File: config.mk
export PLATFORM = asap7
export DESIGN_NAME = branch_resolve_e_flat
export DESIGN_NICKNAME = d
export VERILOG_FILES = /design/src/rtl/branch_resolve_e_if.sv /design/src/rtl/branch_resolve_e.sv /design/src/flat_wrapper.sv
export SDC_FILE = /design/constraint.sdc
export NUM_CORES = 1
export LEC_CHECK = 0
export BUFFER_PORTS_ARGS = -buffer_cell BUFx2_ASAP7_75t_R
export CAP_MARGIN = 20
export CORE_ASPECT_RATIO = 1.75
export CORE_UTILIZATION = 53
export CORNER = TC
export CTS_BUF_LIST = BUFx8_ASAP7_75t_R
export CTS_CLUSTER_DIAMETER = 25
export DETAILED_ROUTE_END_ITERATION = 8
export PLACE_DENSITY = 0.78
export SYNTH_ARGS = -nofsm -noshare
export SYNTH_HDL_FRONTEND = slang
export SYNTH_SLANG_ARGS = --single-unit
File: constraint.sdc
# times in ps, capacitances in fF
create_clock -name i_clk -period 1825 [get_ports i_clk]
set_input_delay 91.25 -clock i_clk [delete_from_list [all_inputs] [get_ports i_clk]]
set_output_delay 91.25 -clock i_clk [all_outputs]
set_load 5 [all_outputs]
File: src/rtl/branch_resolve_e_if.sv
// branch_resolve_e_if: decode-side capture inputs and execute-side
// resolution outputs of the branch resolution unit.
//   master : decode/fetch side. Drives the instruction fields and the stall,
//            and consumes the resolution, redirect and flush outputs.
//   slave  : branch_resolve_e.
// Signal names match the unit's port names.
interface branch_resolve_e_if #(
  parameter int XLEN  = 32,
  parameter int GHR_W = 10
);
  logic             i_stall_E;
  logic             i_valid_D;
  logic             i_br_en_D;
  logic             i_jal_D;
  logic             i_jalr_D;
  logic [2:0]       i_funct3_D;
  logic [XLEN-1:0]  i_pc_D;
  logic [XLEN-1:0]  i_imm_D;
  logic [XLEN-1:0]  i_rs1_D;
  logic [XLEN-1:0]  i_rs2_D;
  logic             i_pred_taken_D;
  logic [GHR_W-1:0] i_pattern_D;

  logic             o_taken_E;
  logic             o_branch_E;
  logic             o_jump_E;
  logic [XLEN-1:0]  o_pc_E;
  logic [XLEN-1:0]  o_alu_data_E;
  logic [GHR_W-1:0] o_pattern_E;
  logic             o_redirect;
  logic [XLEN-1:0]  o_redirect_pc;
  logic             o_rst_F;
  logic             o_rst_D;
  logic [31:0]      o_br_cnt;
  logic [31:0]      o_mis_cnt;

  modport master (
    output i_stall_E, i_valid_D, i_br_en_D, i_jal_D, i_jalr_D, i_funct3_D,
           i_pc_D, i_imm_D, i_rs1_D, i_rs2_D, i_pred_taken_D, i_pattern_D,
    input  o_taken_E, o_branch_E, o_jump_E, o_pc_E, o_alu_data_E, o_pattern_E,
           o_redirect, o_redirect_pc, o_rst_F, o_rst_D, o_br_cnt, o_mis_cnt
  );

  modport slave (
    input  i_stall_E, i_valid_D, i_br_en_D, i_jal_D, i_jalr_D, i_funct3_D,
           i_pc_D, i_imm_D, i_rs1_D, i_rs2_D, i_pred_taken_D, i_pattern_D,
    output o_taken_E, o_branch_E, o_jump_E, o_pc_E, o_alu_data_E, o_pattern_E,
           o_redirect, o_redirect_pc, o_rst_F, o_rst_D, o_br_cnt, o_mis_cnt
  );
endinterface

File: src/rtl/branch_resolve_e.sv
// branch_resolve_e: execute-stage branch resolution unit.
// Captures a decoded control-flow instruction in its D->E register, resolves
// outcome and target combinationally (latency 1), returns taken/pc/target/
// pattern to the gshare predictor and drives redirect plus F/D flush.
// Ports:
//   i_clk    rising-edge clock
//   i_rst_n  asynchronous active-low reset
//   bus      branch_resolve_e_if.slave (decode inputs, resolution outputs)
// Optional feature: define BR_PERF_CNT_EN for saturating resolved/mispredict
// counters on o_br_cnt/o_mis_cnt; otherwise both read 0 and have no flops.
module branch_resolve_e #(
  parameter int XLEN      = 32,
  parameter int GHR_W     = 10,
  parameter int FLUSH_CYC = 2
) (
  input  logic              i_clk,
  input  logic              i_rst_n,
  branch_resolve_e_if.slave bus
);
  typedef enum logic {IDLE, FLUSH} state_t;

  localparam int CNT_W = (FLUSH_CYC > 2) ? $clog2(FLUSH_CYC) : 1;
  localparam logic [CNT_W-1:0] CNT_LOAD = CNT_W'(FLUSH_CYC - 1);

  // D->E register
  logic             v_q, done_q, br_q, jal_q, jalr_q, pred_q;
  logic [2:0]       f3_q;
  logic [XLEN-1:0]  pc_q, imm_q, rs1_q, rs2_q;
  logic [GHR_W-1:0] pat_q;

  state_t           state_q, state_n;
  logic [CNT_W-1:0] cnt_q, cnt_n;

  logic            cond, taken, mis, redirect, squash;
  logic [XLEN-1:0] target;

  always_comb begin
    cond = 1'b0;
    case (f3_q)
      3'b000:  cond = (rs1_q == rs2_q);
      3'b001:  cond = (rs1_q != rs2_q);
      3'b100:  cond = ($signed(rs1_q) <  $signed(rs2_q));
      3'b101:  cond = ($signed(rs1_q) >= $signed(rs2_q));
      3'b110:  cond = (rs1_q <  rs2_q);
      3'b111:  cond = (rs1_q >= rs2_q);
      default: cond = 1'b0;
    endcase

    target = jalr_q ? ((rs1_q + imm_q) & {{(XLEN-1){1'b1}}, 1'b0})
                    : (pc_q + imm_q);

    taken = v_q & (jal_q | jalr_q | (br_q & cond));

    // JALR target is unknown to fetch, so it always redirects.
    mis = 1'b0;
    if (jalr_q)     mis = 1'b1;
    else if (jal_q) mis = ~pred_q;
    else if (br_q)  mis = cond ^ pred_q;

    redirect = v_q & ~done_q & mis;
    squash   = redirect | (state_q == FLUSH);
  end

  // Flush FSM: the redirect cycle itself flushes, FLUSH covers the rest.
  always_ff @(posedge i_clk or negedge i_rst_n) begin
    if (!i_rst_n) begin
      state_q <= IDLE;
      cnt_q   <= '0;
    end else begin
      state_q <= state_n;
      cnt_q   <= cnt_n;
    end
  end

  always_comb begin
    state_n = state_q;
    cnt_n   = cnt_q;
    case (state_q)
      IDLE: begin
        if (redirect && (FLUSH_CYC > 1)) begin
          state_n = FLUSH;
          cnt_n   = CNT_LOAD;
        end
      end
      FLUSH: begin
        cnt_n = cnt_q - CNT_W'(1);
        if (cnt_q <= CNT_W'(1)) state_n = IDLE;
      end
      default: state_n = IDLE;
    endcase
  end

  // A stalled entry is held even across its own redirect; done_q marks it
  // as already resolved so redirect and counting happen once per entry.
  always_ff @(posedge i_clk or negedge i_rst_n) begin
    if (!i_rst_n) begin
      v_q    <= 1'b0;
      done_q <= 1'b0;
      br_q   <= 1'b0;
      jal_q  <= 1'b0;
      jalr_q <= 1'b0;
      pred_q <= 1'b0;
      f3_q   <= '0;
      pc_q   <= '0;
      imm_q  <= '0;
      rs1_q  <= '0;
      rs2_q  <= '0;
      pat_q  <= '0;
    end else if (!bus.i_stall_E) begin
      v_q    <= bus.i_valid_D & ~squash;
      done_q <= 1'b0;
      br_q   <= bus.i_br_en_D;
      jal_q  <= bus.i_jal_D;
      jalr_q <= bus.i_jalr_D;
      pred_q <= bus.i_pred_taken_D;
      f3_q   <= bus.i_funct3_D;
      pc_q   <= bus.i_pc_D;
      imm_q  <= bus.i_imm_D;
      rs1_q  <= bus.i_rs1_D;
      rs2_q  <= bus.i_rs2_D;
      pat_q  <= bus.i_pattern_D;
    end else begin
      done_q <= done_q | v_q;
    end
  end

  assign bus.o_taken_E     = taken;
  assign bus.o_branch_E    = v_q & br_q & ~jal_q & ~jalr_q;
  assign bus.o_jump_E      = v_q & (jal_q | jalr_q);
  assign bus.o_pc_E        = pc_q;
  assign bus.o_alu_data_E  = target;
  assign bus.o_pattern_E   = pat_q;
  assign bus.o_redirect    = redirect;
  assign bus.o_redirect_pc = !v_q ? '0 : (taken ? target : pc_q + XLEN'(4));
  assign bus.o_rst_F       = squash;
  assign bus.o_rst_D       = squash;

`ifdef BR_PERF_CNT_EN
  logic [31:0] br_cnt_q, mis_cnt_q;
  logic        first;

  assign first = v_q & ~done_q & (br_q | jal_q | jalr_q);

  always_ff @(posedge i_clk or negedge i_rst_n) begin
    if (!i_rst_n) begin
      br_cnt_q  <= '0;
      mis_cnt_q <= '0;
    end else begin
      if (first && (br_cnt_q != '1))     br_cnt_q  <= br_cnt_q + 32'd1;
      if (redirect && (mis_cnt_q != '1)) mis_cnt_q <= mis_cnt_q + 32'd1;
    end
  end

  assign bus.o_br_cnt  = br_cnt_q;
  assign bus.o_mis_cnt = mis_cnt_q;
`else
  assign bus.o_br_cnt  = '0;
  assign bus.o_mis_cnt = '0;
`endif
endmodule

File: src/flat_wrapper.sv
// flat-port wrapper written by rule: the top's interface ports become plain ports
module branch_resolve_e_flat 
#(
  parameter int XLEN      = 32,
  parameter int GHR_W     = 10,
  parameter int FLUSH_CYC = 2
)
  (i_clk, i_rst_n, bus_i_stall_E, bus_i_valid_D, bus_i_br_en_D, bus_i_jal_D, bus_i_jalr_D, bus_i_funct3_D, bus_i_pc_D, bus_i_imm_D, bus_i_rs1_D, bus_i_rs2_D, bus_i_pred_taken_D, bus_i_pattern_D, bus_o_taken_E, bus_o_branch_E, bus_o_jump_E, bus_o_pc_E, bus_o_alu_data_E, bus_o_pattern_E, bus_o_redirect, bus_o_redirect_pc, bus_o_rst_F, bus_o_rst_D, bus_o_br_cnt, bus_o_mis_cnt);
  branch_resolve_e_if #(.XLEN(XLEN), .GHR_W(GHR_W)) bus_i ();
  input  logic i_clk;
  input  logic i_rst_n;
  input wire logic [$bits(bus_i.i_stall_E)-1:0] bus_i_stall_E;
  input wire logic [$bits(bus_i.i_valid_D)-1:0] bus_i_valid_D;
  input wire logic [$bits(bus_i.i_br_en_D)-1:0] bus_i_br_en_D;
  input wire logic [$bits(bus_i.i_jal_D)-1:0] bus_i_jal_D;
  input wire logic [$bits(bus_i.i_jalr_D)-1:0] bus_i_jalr_D;
  input wire logic [$bits(bus_i.i_funct3_D)-1:0] bus_i_funct3_D;
  input wire logic [$bits(bus_i.i_pc_D)-1:0] bus_i_pc_D;
  input wire logic [$bits(bus_i.i_imm_D)-1:0] bus_i_imm_D;
  input wire logic [$bits(bus_i.i_rs1_D)-1:0] bus_i_rs1_D;
  input wire logic [$bits(bus_i.i_rs2_D)-1:0] bus_i_rs2_D;
  input wire logic [$bits(bus_i.i_pred_taken_D)-1:0] bus_i_pred_taken_D;
  input wire logic [$bits(bus_i.i_pattern_D)-1:0] bus_i_pattern_D;
  output wire logic [$bits(bus_i.o_taken_E)-1:0] bus_o_taken_E;
  output wire logic [$bits(bus_i.o_branch_E)-1:0] bus_o_branch_E;
  output wire logic [$bits(bus_i.o_jump_E)-1:0] bus_o_jump_E;
  output wire logic [$bits(bus_i.o_pc_E)-1:0] bus_o_pc_E;
  output wire logic [$bits(bus_i.o_alu_data_E)-1:0] bus_o_alu_data_E;
  output wire logic [$bits(bus_i.o_pattern_E)-1:0] bus_o_pattern_E;
  output wire logic [$bits(bus_i.o_redirect)-1:0] bus_o_redirect;
  output wire logic [$bits(bus_i.o_redirect_pc)-1:0] bus_o_redirect_pc;
  output wire logic [$bits(bus_i.o_rst_F)-1:0] bus_o_rst_F;
  output wire logic [$bits(bus_i.o_rst_D)-1:0] bus_o_rst_D;
  output wire logic [$bits(bus_i.o_br_cnt)-1:0] bus_o_br_cnt;
  output wire logic [$bits(bus_i.o_mis_cnt)-1:0] bus_o_mis_cnt;
  assign bus_i.i_stall_E = bus_i_stall_E;
  assign bus_i.i_valid_D = bus_i_valid_D;
  assign bus_i.i_br_en_D = bus_i_br_en_D;
  assign bus_i.i_jal_D = bus_i_jal_D;
  assign bus_i.i_jalr_D = bus_i_jalr_D;
  assign bus_i.i_funct3_D = bus_i_funct3_D;
  assign bus_i.i_pc_D = bus_i_pc_D;
  assign bus_i.i_imm_D = bus_i_imm_D;
  assign bus_i.i_rs1_D = bus_i_rs1_D;
  assign bus_i.i_rs2_D = bus_i_rs2_D;
  assign bus_i.i_pred_taken_D = bus_i_pred_taken_D;
  assign bus_i.i_pattern_D = bus_i_pattern_D;
  assign bus_o_taken_E = bus_i.o_taken_E;
  assign bus_o_branch_E = bus_i.o_branch_E;
  assign bus_o_jump_E = bus_i.o_jump_E;
  assign bus_o_pc_E = bus_i.o_pc_E;
  assign bus_o_alu_data_E = bus_i.o_alu_data_E;
  assign bus_o_pattern_E = bus_i.o_pattern_E;
  assign bus_o_redirect = bus_i.o_redirect;
  assign bus_o_redirect_pc = bus_i.o_redirect_pc;
  assign bus_o_rst_F = bus_i.o_rst_F;
  assign bus_o_rst_D = bus_i.o_rst_D;
  assign bus_o_br_cnt = bus_i.o_br_cnt;
  assign bus_o_mis_cnt = bus_i.o_mis_cnt;
  branch_resolve_e #(.XLEN(XLEN), .GHR_W(GHR_W), .FLUSH_CYC(FLUSH_CYC)) u_core (.i_clk(i_clk), .i_rst_n(i_rst_n), .bus(bus_i));
endmodule
# Word level (Yosys, flattened, before mapping)
# Cells that the tools add are included.
# word_totals
ff_bits,148
input_bits,149
out_inout_bits,176
word_cells,58
# op_classes
addsub,3
magnitude_cmp,4
eq_ne,7
muxes,10
bitwise,20
reduce_logical,1
# ops
cell,n
$mux W32,3
$add A32 B32 Y32,2
$ge A32 B32 Y1,2
$lt A32 B32 Y1,2
$add A32 B3 Y32 const B,1
$eq A32 B32 Y1,1
$ne A32 B32 Y1,1
$eq A3 B3 Y1 const B,4
$and A1 B1 Y1,9
$not A1 Y1,6
$pmux W1 S6,1
$mux W1,5
$or A1 B1 Y1,4
$eq A3 B1 Y1 const B,1
$logic_not A3 Y1,1
$pmux W1 S2,1
$xor A1 B1 Y1,1

# Longest topological paths before layout
# Gate-level depths: netlist of run 1.
# logic_depth
ltp_word,10
depth_mapped,16
mapped_depth_nobuf,15

# Least setup slack after synthesis of run 1
# Ideal clock, no wire load.
# synth_path
path_kind,register to output
start,"register u_core.pc_q[5], in the netlist u_core.bus.o_pc_E[5]"
end,output bus_o_redirect_pc[31]
arrival_ps,612.3
t_required_ps,1733.8
slack_ps,1121.4
stages_incl_launch_ff,13
path_buffers,1
cell_sequence,DFFASRHQNx1 > BUFx3 > OR5x1 > OR5x1 > OR5x1 > OR3x1 > OR4x1 > OR4x1 > OR5x1 > OR4x1 > OR2x2 > XNOR2x1 > AO22x1
# synth_between
elab_chain_len,4
word_cells_on_any_way,5
classes_between,add/sub (2); mux (3)
# synth_lines
element,line_no,text
from (decl),branch_resolve_e.sv:28,"logic [XLEN-1:0] pc_q, imm_q, rs1_q, rs2_q;"
from (signal assigned),branch_resolve_e.sv:117,pc_q <= bus.i_pc_D;
$add A32 B32 Y32,branch_resolve_e.sv:50,: (pc_q + imm_q);
$mux W32,branch_resolve_e.sv:49,"target = jalr_q ? ((rs1_q + imm_q) & {{(XLEN-1){1'b1}}, 1'b0})"
$mux W32 (*) (2 in a row),branch_resolve_e.sv:134,assign bus.o_redirect_pc = !v_q ? '0 : (taken ? target : pc_q + XLEN'(4));
to (decl),flat_wrapper.sv:31,output wire logic [$bits(bus_i.o_redirect_pc)-1:0] bus_o_redirect_pc;
# Every way passes the cells marked *; elsewhere a longest branch is shown, timed or not.

# Worst setup path after layout of run 1
# layout_path
start,register u_core.rs1_q[22]
end,output bus_o_redirect_pc[29]
# layout_between
elab_chain_len,7
word_cells_on_any_way,14
classes_between,add/sub (1); order compare (4); eq/ne (2); mux (4); bitwise (3)
# layout_lines
element,line_no,text
from (decl),branch_resolve_e.sv:28,
from (signal assigned),branch_resolve_e.sv:119,rs1_q <= bus.i_rs1_D;
$ge A32 B32 Y1 (tied with other cells),branch_resolve_e.sv:45,3'b111: cond = (rs1_q >= rs2_q);
$pmux W1 S6,branch_resolve_e.sv:39,case (f3_q)
$and A1 B1 Y1,branch_resolve_e.sv:52,taken = v_q & (jal_q | jalr_q | (br_q & cond));
$or A1 B1 Y1,branch_resolve_e.sv:52,
$and A1 B1 Y1,branch_resolve_e.sv:52,
$mux W32 (*) (2 in a row),branch_resolve_e.sv:134,
# Marked as above.

==> results.py, run 1 <==
metrics = {
    "outcome": {
        "outcome": "finished, final reports clean",
    },
    "yosys": {
        "ys_warn_count": 1,
        "ys_top_cells_by_area": "DFFASRHQNx1 28%, XNOR2x2 8.8%, AND2x2 8.0%",
        "yosysTopAreaCellShare_pct": 27.9,
        "synth.distinct_cells": 41,
        "ys_ff_latch": 148,
        "synth_top_area_cell": "DFFASRHQNx1",
        "ys_dominant_reg_cell": "DFFASRHQNx1",
        "synth_most_common_cell": "AND2x2",
        "syn_inst": 1598,
        "synthArstFlopShare_pct": 100,
        "yosys-top-cells-count": "185 x AND2x2, 183 x BUFx2, 154 x AO21x1",
        "ys_seq_area_share_pct": 27.9,
        "synth.avg_cell_area_um2": 0.126,
        "synth_area_um2": 201,
    },
    "routing": {
        "vias_per_cell": 7.29,
        "final_antenna_net_count": 0,
        "wirelength_mm": 5.08,
        "drc": 0,
        "wire_per_inst_um": 2.41,
        "drt_iter0_drc": 341,
        "firstDrtPassIters": 4,
        "vias": 15392,
    },
    "min_path": {
        "hp-class": "in2async",
    },
    "final_layout": {
        "layout-drive-gt1-share_pct": 46.4,
        "post-route-util_pct": 60.3,
        "antenna_cells": 0,
        "syn_to_final_growth_pct": 13.0,
        "fin_area_um2": 227,
        "final_nets": 2061,
    },
    "setup_path": {
        "cp-end-kind": "output pin",
        "worst_path_dominant_cell_family": "compound AO/OA/AOI/OAI gates",
        "startpoint_type": "register",
        "reg2reg_to": "u_core.v_q$_DFFE_PN0N_",
        "cp_slowest_cell": "INVx1",
        "max_stage_delay_ps": 113,
        "cp_max_fo": 35,
        "crit_required_ps": 1734,
        "reg2reg_depth": 11,
        "rr_startpoint": "u_core.rs1_q[22]$_DFFE_PN0N_",
        "rrSetupSlack_ps": 1359,
        "arrival_ps": 784,
        "critPathBufInv": 2,
        "critical_path_class": "reg2out",
        "cp_cell_sequence": "XNOR2x2 > AND4x1 > AND5x1 > AND3x1 > AND2x2 > OAI21x1 > OA211x2 > AOI21x1 > AND2x2 > INVx1 > OA211x2 > AO221x1 > BUFx2",
    },
    "power_and_ir_drop": {
        "power_leakage_nw": 159,
        "powerDensity_nw_per_um2": 1720,
        "peakVddDrop_mv": 0.629,
    },
    "sta": {
        "slew_headroom_pct": 12.8,
        "finalClockSkew_ps": 4.04,
        "setup_viol": 0,
        "fin_crit_ps": 875,
        "period_share_pct": 47.9,
        "setup_slack_ps": 950,
        "tightestPinTransition_ps": 279,
        "rsz0062_at_grt": "false",
        "drv_slew": 0,
        "worst_hold_slack_ps": 40.0,
        "hold_viol_final": 0,
        "fin_tns_setup_ps": 0,
        "max_freq_mhz": 1140,
    },
    "clock_network": {
        "cts.clk_slew.worst_paths_ps": 19,
        "numCtsBuffers": 17,
        "cts_hold_buf": 0,
        "cts_resized": 0,
        "clockRootBuffer": "BUFx8",
        "clock_path_buffers": 2,
        "cts_tree": "built",
        "htreeDepth": 4,
        "cts_setup_buffers": 0,
        "insertion_delay_ps": 67,
        "clock_sinks": 148,
    },
    "placed_design": {
        "io_buffers": 260,
        "pre_cts_ws_ps": 1031,
        "placed_area_um2": 222,
        "dp_hpwl_mm": 4.07,
        "place.gp.congestion": 0.626,
    },
    "die": {
        "core_region_area_um2": 377,
        "rows": 95,
        "die_w_um": 16.7,
        "die_h_um": 27.8,
        "start_util_pct": 53.4,
        "io_pins": 325,
        "die_area_um2": 465,
    },
    "global_route": {
        "grt_first_pass_wirelength_mm": 7.66,
        "grtUsageTotal_pct": 13.0,
        "grt_max_degree": 100,
        "grt_pass1_vias": 14434,
        "grt.overflow.total": 0,
    },
    "job": {
        "cap_violations": 0,
    },
}
==> layer usage <==
metal | wire, um | global-route usage (%) | vias to the layer above
M6 | 2 | 0 | 0
M5 | 215 | 4.05 | 2
M4 | 620 | 4.25 | 157
M2 | 1660 | 27.2 | 8450
M1 | - | - | 5680
M3 | 2580 | 27.8 | 1103
M7 | 0 | 0 | -
==> kinds of logic after synthesis <==
| kind of cell | after synthesis | synth area share (%) |
|---|---|---|
| AOI/OAI and AO/OA | 422 | 23.4 |
| other | 2 | 0.0435 |
| xor gates and xnor gates | 168 | 13.4 |
| and+or+nand+nor | 500 | 22.3 |
| adders and majority gates | 56 | 3.76 |
| DFF | 148 | 27.9 |
| buffers and inverters | 302 | 9.24 |
==> state kept, by name, summed over array words and instances, names as in the netlist, 3 cells and up <==
register and count:
u_core.bus.o_pattern_E 10, u_core.bus.o_pc_E 32, u_core.f3_q 3, u_core.imm_q 32
u_core.rs1_q 32, u_core.rs2_q 32
==> report_power, final <==
group / internal (W) / switching [W] / total, W / leakage, nW
Clock: 0.0000373 / 0.0000421 / 0.0000795 / 5.79
Combinational: 0.0000996 / 0.000107 / 0.000207 / 127
Sequential: 0.0000849 / 0.0000201 / 0.000105 / 25.6
Total: 0.000222 / 0.000169 / 0.000391 / 159
==> stage by stage <==
stage / std cells / total power (W)
2_1_floorplan: 1808 / 0.000277
3_3_place_gp: 2079 / 0.000310
3_5_place_dp: 2079 / 0.000312
4_1_cts: 2111 / 0.000391
5_1_grt: 2112 / 0.000403
6_report: 2112 / 0.000391
==> cell usage in the layout (no fill, tap or decap), types with 15 or more instances in the layout <==
cell / instances
XOR2x2: 57
AO21x1: 154
OR3x1: 24
BUFx8: 18
OR4x1: 16
OA21x2: 74
BUFx2: 258
OAI21x1: 72
NOR2x1: 19
DFFASRHQNx1: 148
XNOR2x2: 110
AND4x1: 15
TIELOx1: 64
NAND2x1: 130
AND2x2: 185
OR2x2: 52
OA211x2: 31
INVx1: 118
MAJx2: 53
TIEHIx1: 148
AND3x1: 46
==> final cells by class <==
class                   count  area (um2)
multi-input cells        1146         126
well taps                 190        5.54
clock inverters            14        1.69
flip-flops and latches    148        56.1
tie cells                 212        9.27
inverters                 118        5.21
repair buffers            266        19.9
fillers                  2083         149
clock buffers              18        3.15
==> worst max path at each step <==
stage / depth (start not counted) / slack (ps) / to / from
global placement: 13 / 1044 / bus_o_redirect_pc[29] / u_core.rs1_q[29]$_DFFE_PN0N_
finish: 13 / 950 / bus_o_redirect_pc[29] / u_core.rs1_q[22]$_DFFE_PN0N_
CTS: 13 / 955 / bus_o_redirect_pc[29] / u_core.rs1_q[4]$_DFFE_PN0N_
floorplan: 12 / 1121 / bus_o_redirect_pc[31] / u_core.bus.o_pc_E[5]$_DFFE_PN0N_
global route: 13 / 933 / bus_o_redirect_pc[29] / u_core.rs1_q[4]$_DFFE_PN0N_
detailed placement: 13 / 1031 / bus_o_redirect_pc[29] / u_core.rs1_q[4]$_DFFE_PN0N_
(Power assumes the default switching activity.)
==> inputs of run 2 (changes only) <==
--- a/config.mk
+++ b/config.mk
@@ -8,12 +8,12 @@
 export BUFFER_PORTS_ARGS = -buffer_cell BUFx2_ASAP7_75t_R
 export CAP_MARGIN = 20
 export CORE_ASPECT_RATIO = 1.75
-export CORE_UTILIZATION = 53
+export CORE_UTILIZATION = 52
 export CORNER = TC
 export CTS_BUF_LIST = BUFx8_ASAP7_75t_R
 export CTS_CLUSTER_DIAMETER = 25
 export DETAILED_ROUTE_END_ITERATION = 8
-export PLACE_DENSITY = 0.78
+export PLACE_DENSITY = 0.8
 export SYNTH_ARGS = -nofsm -noshare
 export SYNTH_HDL_FRONTEND = slang
 export SYNTH_SLANG_ARGS = --single-unit
==> constraint.sdc (replaced) <==
# times in ps, capacitances in fF
create_clock -name i_clk -period 770 [get_ports i_clk]
set_input_delay 38.5 -clock i_clk [delete_from_list [all_inputs] [get_ports i_clk]]
set_output_delay 38.5 -clock i_clk [all_outputs]
set_load 5 [all_outputs]
==> run 2 against run 1 <==
Wire length increased by 2.9%. Highest routed layer is now M7. Sequential share of layout area fell by 1.3 points. Sequential power is 130% higher. Critical endpoint is now bus_o_redirect_pc[31]. Critical path type unchanged. Cell count increased by 7.8%. Worst hold slack got worse by 36 ps. Total power increased by 140%. Count of clock-buffer cells in the layout is the same. Register-to-register slack got worse by 1100 ps. Utilization up 2.1 points. Clock skew rose by 1.8 ps. Final area up 5.3%. Largest power group unchanged.
==> results.py, run 2 (same netlist as run 1, synthesis figures left out) <==
metrics = {
    "outcome": {
        "outcome": "finished, final reports clean",
    },
    "final_layout": {
        "layout_common_cells": "409 x BUFx2, 185 x AND2x2, 154 x AO21x1, 148 x DFFASRHQNx1, 148 x TIEHIx1",
        "final_nets": 2223,
        "layout-drive-gt1-share_pct": 50.6,
        "antenna_cells": 0,
        "syn_to_final_growth_pct": 19.0,
        "final_cells": 2276,
        "final_common_cell": "BUFx2",
        "nFillCells": 2020,
    },
    "clock_network": {
        "htreeDepth": 4,
        "cts.clk_slew.worst_paths_ps": 21,
        "insertion_delay_ps": 68,
        "clockRootBuffer": "BUFx8",
        "clock_path_buffers": 2,
        "cts_tree": "built",
        "numCtsBuffers": 17,
        "clock_sinks": 148,
    },
    "power_and_ir_drop": {
        "p_sw_w": 0.000410,
        "peakVddDrop_mv": 1.63,
        "swShare_pct": 43.2,
        "internal_power_w": 0.000539,
        "seq_power_share_pct": 25.9,
        "clkPwrFrac_pct": 20.6,
        "powerDensity_nw_per_um2": 3960,
        "pwr-share-comb_pct": 53.5,
        "power_leakage_nw": 170,
    },
    "setup_path": {
        "cpMostUsedCell": "OR5x1",
        "cp-end-kind": "output pin",
        "rrSetupSlack_ps": 301,
        "max_stage_delay_ps": 70,
        "crit_required_ps": 732,
        "startpoint_type": "register",
        "cp_slowest_cell": "DFFASRHQNx1",
        "worst_path_dominant_cell_family": "simple AND/OR/NAND/NOR gates",
        "cp_cell_sequence": "OR5x1 > OR5x1 > OR5x1 > OR3x1 > OR4x1 > OR4x1 > OR5x1 > OR4x1 > OR2x2 > XNOR2x1 > AO22x1 > BUFx2",
        "arrival_ps": 712,
        "critical_path_class": "reg2out",
        "critPathBufInv": 1,
        "cp_max_fo": 5,
    },
    "sta": {
        "setup_slack_ps": 19.9,
        "tightestPinTransition_ps": 286,
        "slew_headroom_pct": 10.8,
        "worst_hold_slack_ps": 3.87,
        "fin_tns_setup_ps": 0,
        "finalClockSkew_ps": 5.86,
        "period_share_pct": 97.4,
        "fin_crit_ps": 750,
        "rsz0062_at_grt": "false",
        "max_freq_mhz": 1330,
        "setup_viol": 0,
        "hold_viol_final": 0,
        "drv_slew": 0,
    },
    "die": {
        "die_area_um2": 473,
        "start_util_pct": 52.5,
        "die_w_um": 16.9,
        "rows": 96,
        "core_region_area_um2": 384,
        "die_h_um": 28.0,
        "io_pins": 325,
    },
    "placed_design": {
        "pre_cts_ws_ps": 75.3,
        "placed_cells": 2090,
        "place.gp.congestion": 0.622,
        "dp_hpwl_mm": 4.05,
        "io_buffers": 260,
    },
    "global_route": {
        "grt_first_pass_wirelength_mm": 8.00,
        "grt.overflow.total": 0,
        "grtUsageTotal_pct": 13.2,
        "grt_max_degree": 97,
        "grt_pass1_vias": 15462,
    },
    "routing": {
        "drt_iter0_drc": 355,
        "final_antenna_net_count": 0,
        "wirelength_mm": 5.23,
        "vias": 16189,
        "firstDrtPassIters": 5,
        "drc": 0,
        "vias_per_cell": 7.11,
        "wire_per_inst_um": 2.30,
    },
    "job": {
        "cap_violations": 0,
    },
    "min_path": {
        "hp-class": "in2reg",
    },
}
-- run 2: cell count changes in the layout (fill, tap and decap cells not counted) --
cell	before	now
BUFx2	258	409
BUFx24	1	0
BUFx3	5	16
BUFx6f	1	2
CKINVDCx5p33	1	2
INVx1	118	117
INVx2	2	1
INVx3	3	1
INVx4	2	3
INVx6	3	4
INVx8	0	1
-- run 2: worst paths after layout --
path	cells after the start	end	from
min reg2reg	1	u_core.done_q$_DFF_PN0_	u_core.done_q$_DFF_PN0_
min in group asynchronous	3	u_core.imm_q[12]$_DFFE_PN0N_	i_rst_n
max	12	bus_o_redirect_pc[31]	u_core.bus.o_pc_E[6]$_DFFE_PN0N_
max in group asynchronous	4	u_core.imm_q[28]$_DFFE_PN0N_	i_rst_n
min	4	u_core.imm_q[0]$_DFFE_PN0N_	bus_i_imm_D[0]
max reg2reg	11	u_core.v_q$_DFFE_PN0N_	u_core.rs1_q[29]$_DFFE_PN0N_
-- run 2: worst reg2reg max path, stage by stage, from the launching register on --
cell and delay (ps):
DFFASRHQNx1 95, XNOR2x2 46, AND4x1 31, AND3x1 39
AND3x1 38, AND3x1 30, XNOR2x2 35, OA21x2 27
NAND3x1 23, OA211x2 32, AO211x2 28, AO22x1 25
-- run 2: area by class of cell --
class | instances | area (um2) | area share, %
tap | 192 | 5.60 | 2.34
tie | 212 | 9.27 | 3.87
clock buffer | 18 | 3.15 | 1.31
inverter | 118 | 5.22 | 2.18
multi-input combinational | 1146 | 126 | 52.8
clock inverter | 14 | 2.10 | 0.877
timing repair buffer | 428 | 31.6 | 13.2
sequential | 148 | 56.1 | 23.4
-- run 2: routing by layer --
| metal | wire length (um) | up-vias | global-route usage, % | part of all wire, % |
|---|---|---|---|---|
| M4 | 558 | 168 | 3.55 | 11 |
| M7 | 3 | - | 0.0819 | 0.057 |
| M5 | 192 | 4 | 3.77 | 3.7 |
| M1 | - | 6004 | - | - |
| M2 | 1740 | 8844 | 27.7 | 33 |
| M3 | 2730 | 1167 | 28.9 | 52 |
| M6 | 0 | 2 | 0 | 0 |
-- run 2: timing repair --
item / 4_1_cts / 5_1_grt
setup buffers: 0 / 3
gates resized for setup: 0 / 1
hold buffers: 150 / 1
setup endpoints to repair: 0 / 3
endpoints found under the hold margin: 151 / 1
-- run 2: metrics by stage --
step           total power (W)  utilization (%)  cell area [um2]
2_1_floorplan         0.000657                -              210
3_3_place_gp          0.000736             58.1              223
3_5_place_dp          0.000740             58.1              223
4_1_cts               0.000947             62.4              239
5_1_grt               0.000978             62.4              239
6_report              0.000949             62.4              239
-- run 2: power by group through the flow --
stage / sequential [W] / combinational [W] / clock, W
floorplan: 0.000221 / 0.000436 / 0
global placement: 0.000249 / 0.000487 / 0
detailed placement: 0.000250 / 0.000490 / 0
CTS: 0.000245 / 0.000505 / 0.000196
global route: 0.000248 / 0.000526 / 0.000204
finish: 0.000246 / 0.000508 / 0.000196
==> inputs of run 3 (changes only) <==
--- a/config.mk
+++ b/config.mk
@@ -8,6 +8,7 @@
 export BUFFER_PORTS_ARGS = -buffer_cell BUFx2_ASAP7_75t_R
 export CAP_MARGIN = 20
 export CORE_ASPECT_RATIO = 1.75
+export CORE_MARGIN = 1.2
 export CORE_UTILIZATION = 52
 export CORNER = TC
 export CTS_BUF_LIST = BUFx8_ASAP7_75t_R
==> constraint.sdc (replaced) <==
# times in ps, capacitances in fF
create_clock -name i_clk -period 770 [get_ports i_clk]
set_input_delay 154 -clock i_clk [delete_from_list [all_inputs] [get_ports i_clk]]
set_output_delay 154 -clock i_clk [all_outputs]
set_load 5 [all_outputs]
==> run 3 against run 2 <==
First-iteration DRC count decreased by 7.0%. Critical path depth unchanged. Maximum frequency decreased by 2.3%. Sequential power about the same. Largest power group unchanged.
==> results.py, run 3 (same netlist as run 1, synthesis figures left out) <==
metrics = {
    "sta": {
        "tightestPinTransition_ps": 299,
        "slew_headroom_pct": 6.68,
        "period_share_pct": 99.7,
        "hold_viol_final": 0,
        "fin_crit_ps": 768,
        "setup_viol": 0,
        "worst_hold_slack_ps": 58.2,
        "drv_slew": 0,
        "finalClockSkew_ps": 5.28,
        "rsz0062_at_grt": "true",
        "max_freq_mhz": 1300,
    },
    "die": {
        "start_util_pct": 53.0,
        "die_area_um2": 491,
        "core_region_area_um2": 380,
        "rows": 95,
        "io_pins": 325,
        "die_w_um": 17.3,
        "die_h_um": 28.4,
    },
    "global_route": {
        "grtUsageTotal_pct": 12.5,
        "grt_max_degree": 91,
        "grt_pass1_vias": 14736,
        "grt_first_pass_wirelength_mm": 7.80,
        "grt.overflow.total": 0,
    },
    "final_layout": {
        "layout-drive-gt1-share_pct": 47.6,
        "fin_area_um2": 231,
        "syn_to_final_growth_pct": 14.9,
        "antenna_cells": 0,
        "final_cells": 2151,
        "final_common_cell": "BUFx2",
        "layout_common_cells": "254 x BUFx2, 185 x AND2x2, 154 x AO21x1, 148 x DFFASRHQNx1, 148 x TIEHIx1",
        "final_nets": 2100,
        "post-route-util_pct": 60.9,
    },
    "setup_path": {
        "worst_path_dominant_cell_family": "simple AND/OR/NAND/NOR gates",
        "max_stage_delay_ps": 62,
        "cp_cell_sequence": "OR5x1 > OR5x1 > OR5x1 > OR3x1 > OR4x1 > OR4x1 > OR5x1 > OR4x1 > OR2x2 > XNOR2x1 > AO22x1 > BUFx3",
        "reg2reg_depth": 12,
        "rr_startpoint": "u_core.rs1_q[4]$_DFFE_PN0N_",
        "cp_num_cells": 12,
        "cpMostUsedCell": "OR5x1",
        "critPathBufInv": 1,
        "cp-end-kind": "output pin",
        "critical_path_class": "reg2out",
        "worstSetupEndpoint": "bus_o_redirect_pc[31]",
        "cp_slowest_cell": "DFFASRHQNx1",
        "crit_start": "u_core.bus.o_pc_E[4]$_DFFE_PN0N_",
        "reg2reg_to": "u_core.state_q$_DFF_PN0_",
        "cp_max_fo": 3,
        "crit_required_ps": 616,
        "rrSetupSlack_ps": 299,
        "startpoint_type": "register",
        "arrival_ps": 614,
    },
    "placed_design": {
        "placed_area_um2": 224,
        "io_buffers": 260,
        "placed_cells": 2101,
        "dp_hpwl_mm": 4.07,
        "place.gp.congestion": 0.604,
    },
    "min_path": {
        "hp-class": "reg2reg",
        "hold_start": "u_core.br_q$_DFFE_PN0N_",
    },
    "routing": {
        "drt_iter0_drc": 330,
        "wirelength_mm": 5.17,
        "firstDrtPassIters": 4,
        "final_antenna_net_count": 0,
        "wire_per_inst_um": 2.41,
        "vias": 15747,
        "vias_per_cell": 7.32,
        "drc": 0,
    },
    "clock_network": {
        "clock_sinks": 148,
        "cts.clk_slew.worst_paths_ps": 18,
        "htreeDepth": 4,
        "numCtsBuffers": 17,
        "clockRootBuffer": "BUFx8",
        "clock_path_buffers": 2,
        "cts_tree": "built",
        "insertion_delay_ps": 67,
    },
    "power_and_ir_drop": {
        "power_leakage_nw": 165,
        "peakVddDrop_mv": 1.62,
        "total_power_w": 0.000947,
        "powerDensity_nw_per_um2": 4100,
    },
    "job": {
        "cap_violations": 0,
    },
    "outcome": {
        "outcome": "finished, final reports clean",
    },
}
==> run 3: cell count changes in the layout (fill, tap and decap cells not counted), sizes merged <==
cell	before	now
BUF	446	326
CKINVDC	3	2
INV	129	127
==> run 3: where the power goes <==
group	internal, W	total (W)	switching [W]
Clock	0.000100	0.000200	0.0000999
Sequential	0.000201	0.000244	0.0000427
Combinational	0.000243	0.000503	0.000260
Total	0.000544	0.000947	0.000402
==> run 3: what timing repair did <==
action                                  4_1_cts  5_1_grt
setup buffers                                 5       13
pin swaps                                     8       10
hold buffers                                  0        0
endpoints found under the setup margin       21       24
gates resized for setup                       3        4
endpoints found under the hold margin         0        0
==> run 3: final cells by class <==
cell class                 instances  area (um2)
clock buffer                      21        3.67
clock inverter                    11        1.53
fill                            1986         148
inverter                         118        5.25
multi-input combinational       1146         126
sequential                       148        56.1
tap                              190        5.54
tie                              212        9.27
timing repair buffer             305        23.4
==> run 3: worst min-delay path by stage <==
| stage | to | slack, ps | cells past startpoint |
|---|---|---|---|
| 4_1_cts | u_core.br_q$_DFFE_PN0N_ | 57 | 1 |
| 3_3_place_gp | u_core.br_q$_DFFE_PN0N_ | 57 | 1 |
| 5_1_grt | u_core.br_q$_DFFE_PN0N_ | 59 | 1 |
| 2_1_floorplan | u_core.br_q$_DFFE_PN0N_ | 56 | 1 |
| 3_5_place_dp | u_core.br_q$_DFFE_PN0N_ | 58 | 1 |
| 6_report | u_core.br_q$_DFFE_PN0N_ | 58 | 1 |
==> run 3: per-layer routing <==
metal / global-route usage, % / up-vias / wire (um)
M4: 4.18 / 146 / 613
M3: 27.2 / 1132 / 2670
M2: 25.8 / 8708 / 1710
M1: - / 5757 / -
M6: 0 / 2 / 0
M7: 0.206 / - / 10
M5: 3.10 / 2 / 170
==> run 3: through the flow <==
step           setup slack [ps]  setup TNS [ps]
2_1_floorplan              3.68               0
3_3_place_gp               26.7               0
3_5_place_dp               24.6               0
4_1_cts                   -3.12           -3.12
5_1_grt                   -10.5           -10.5
6_report                   2.50               0
==> run 3: worst register-to-register path, delay by kind of cell (launching register included) <==
kind / cells / stage delay [ps]
compound gates: 7 / 240
flops: 1 / 90
simple gates: 3 / 78
buf+inv: 2 / 44
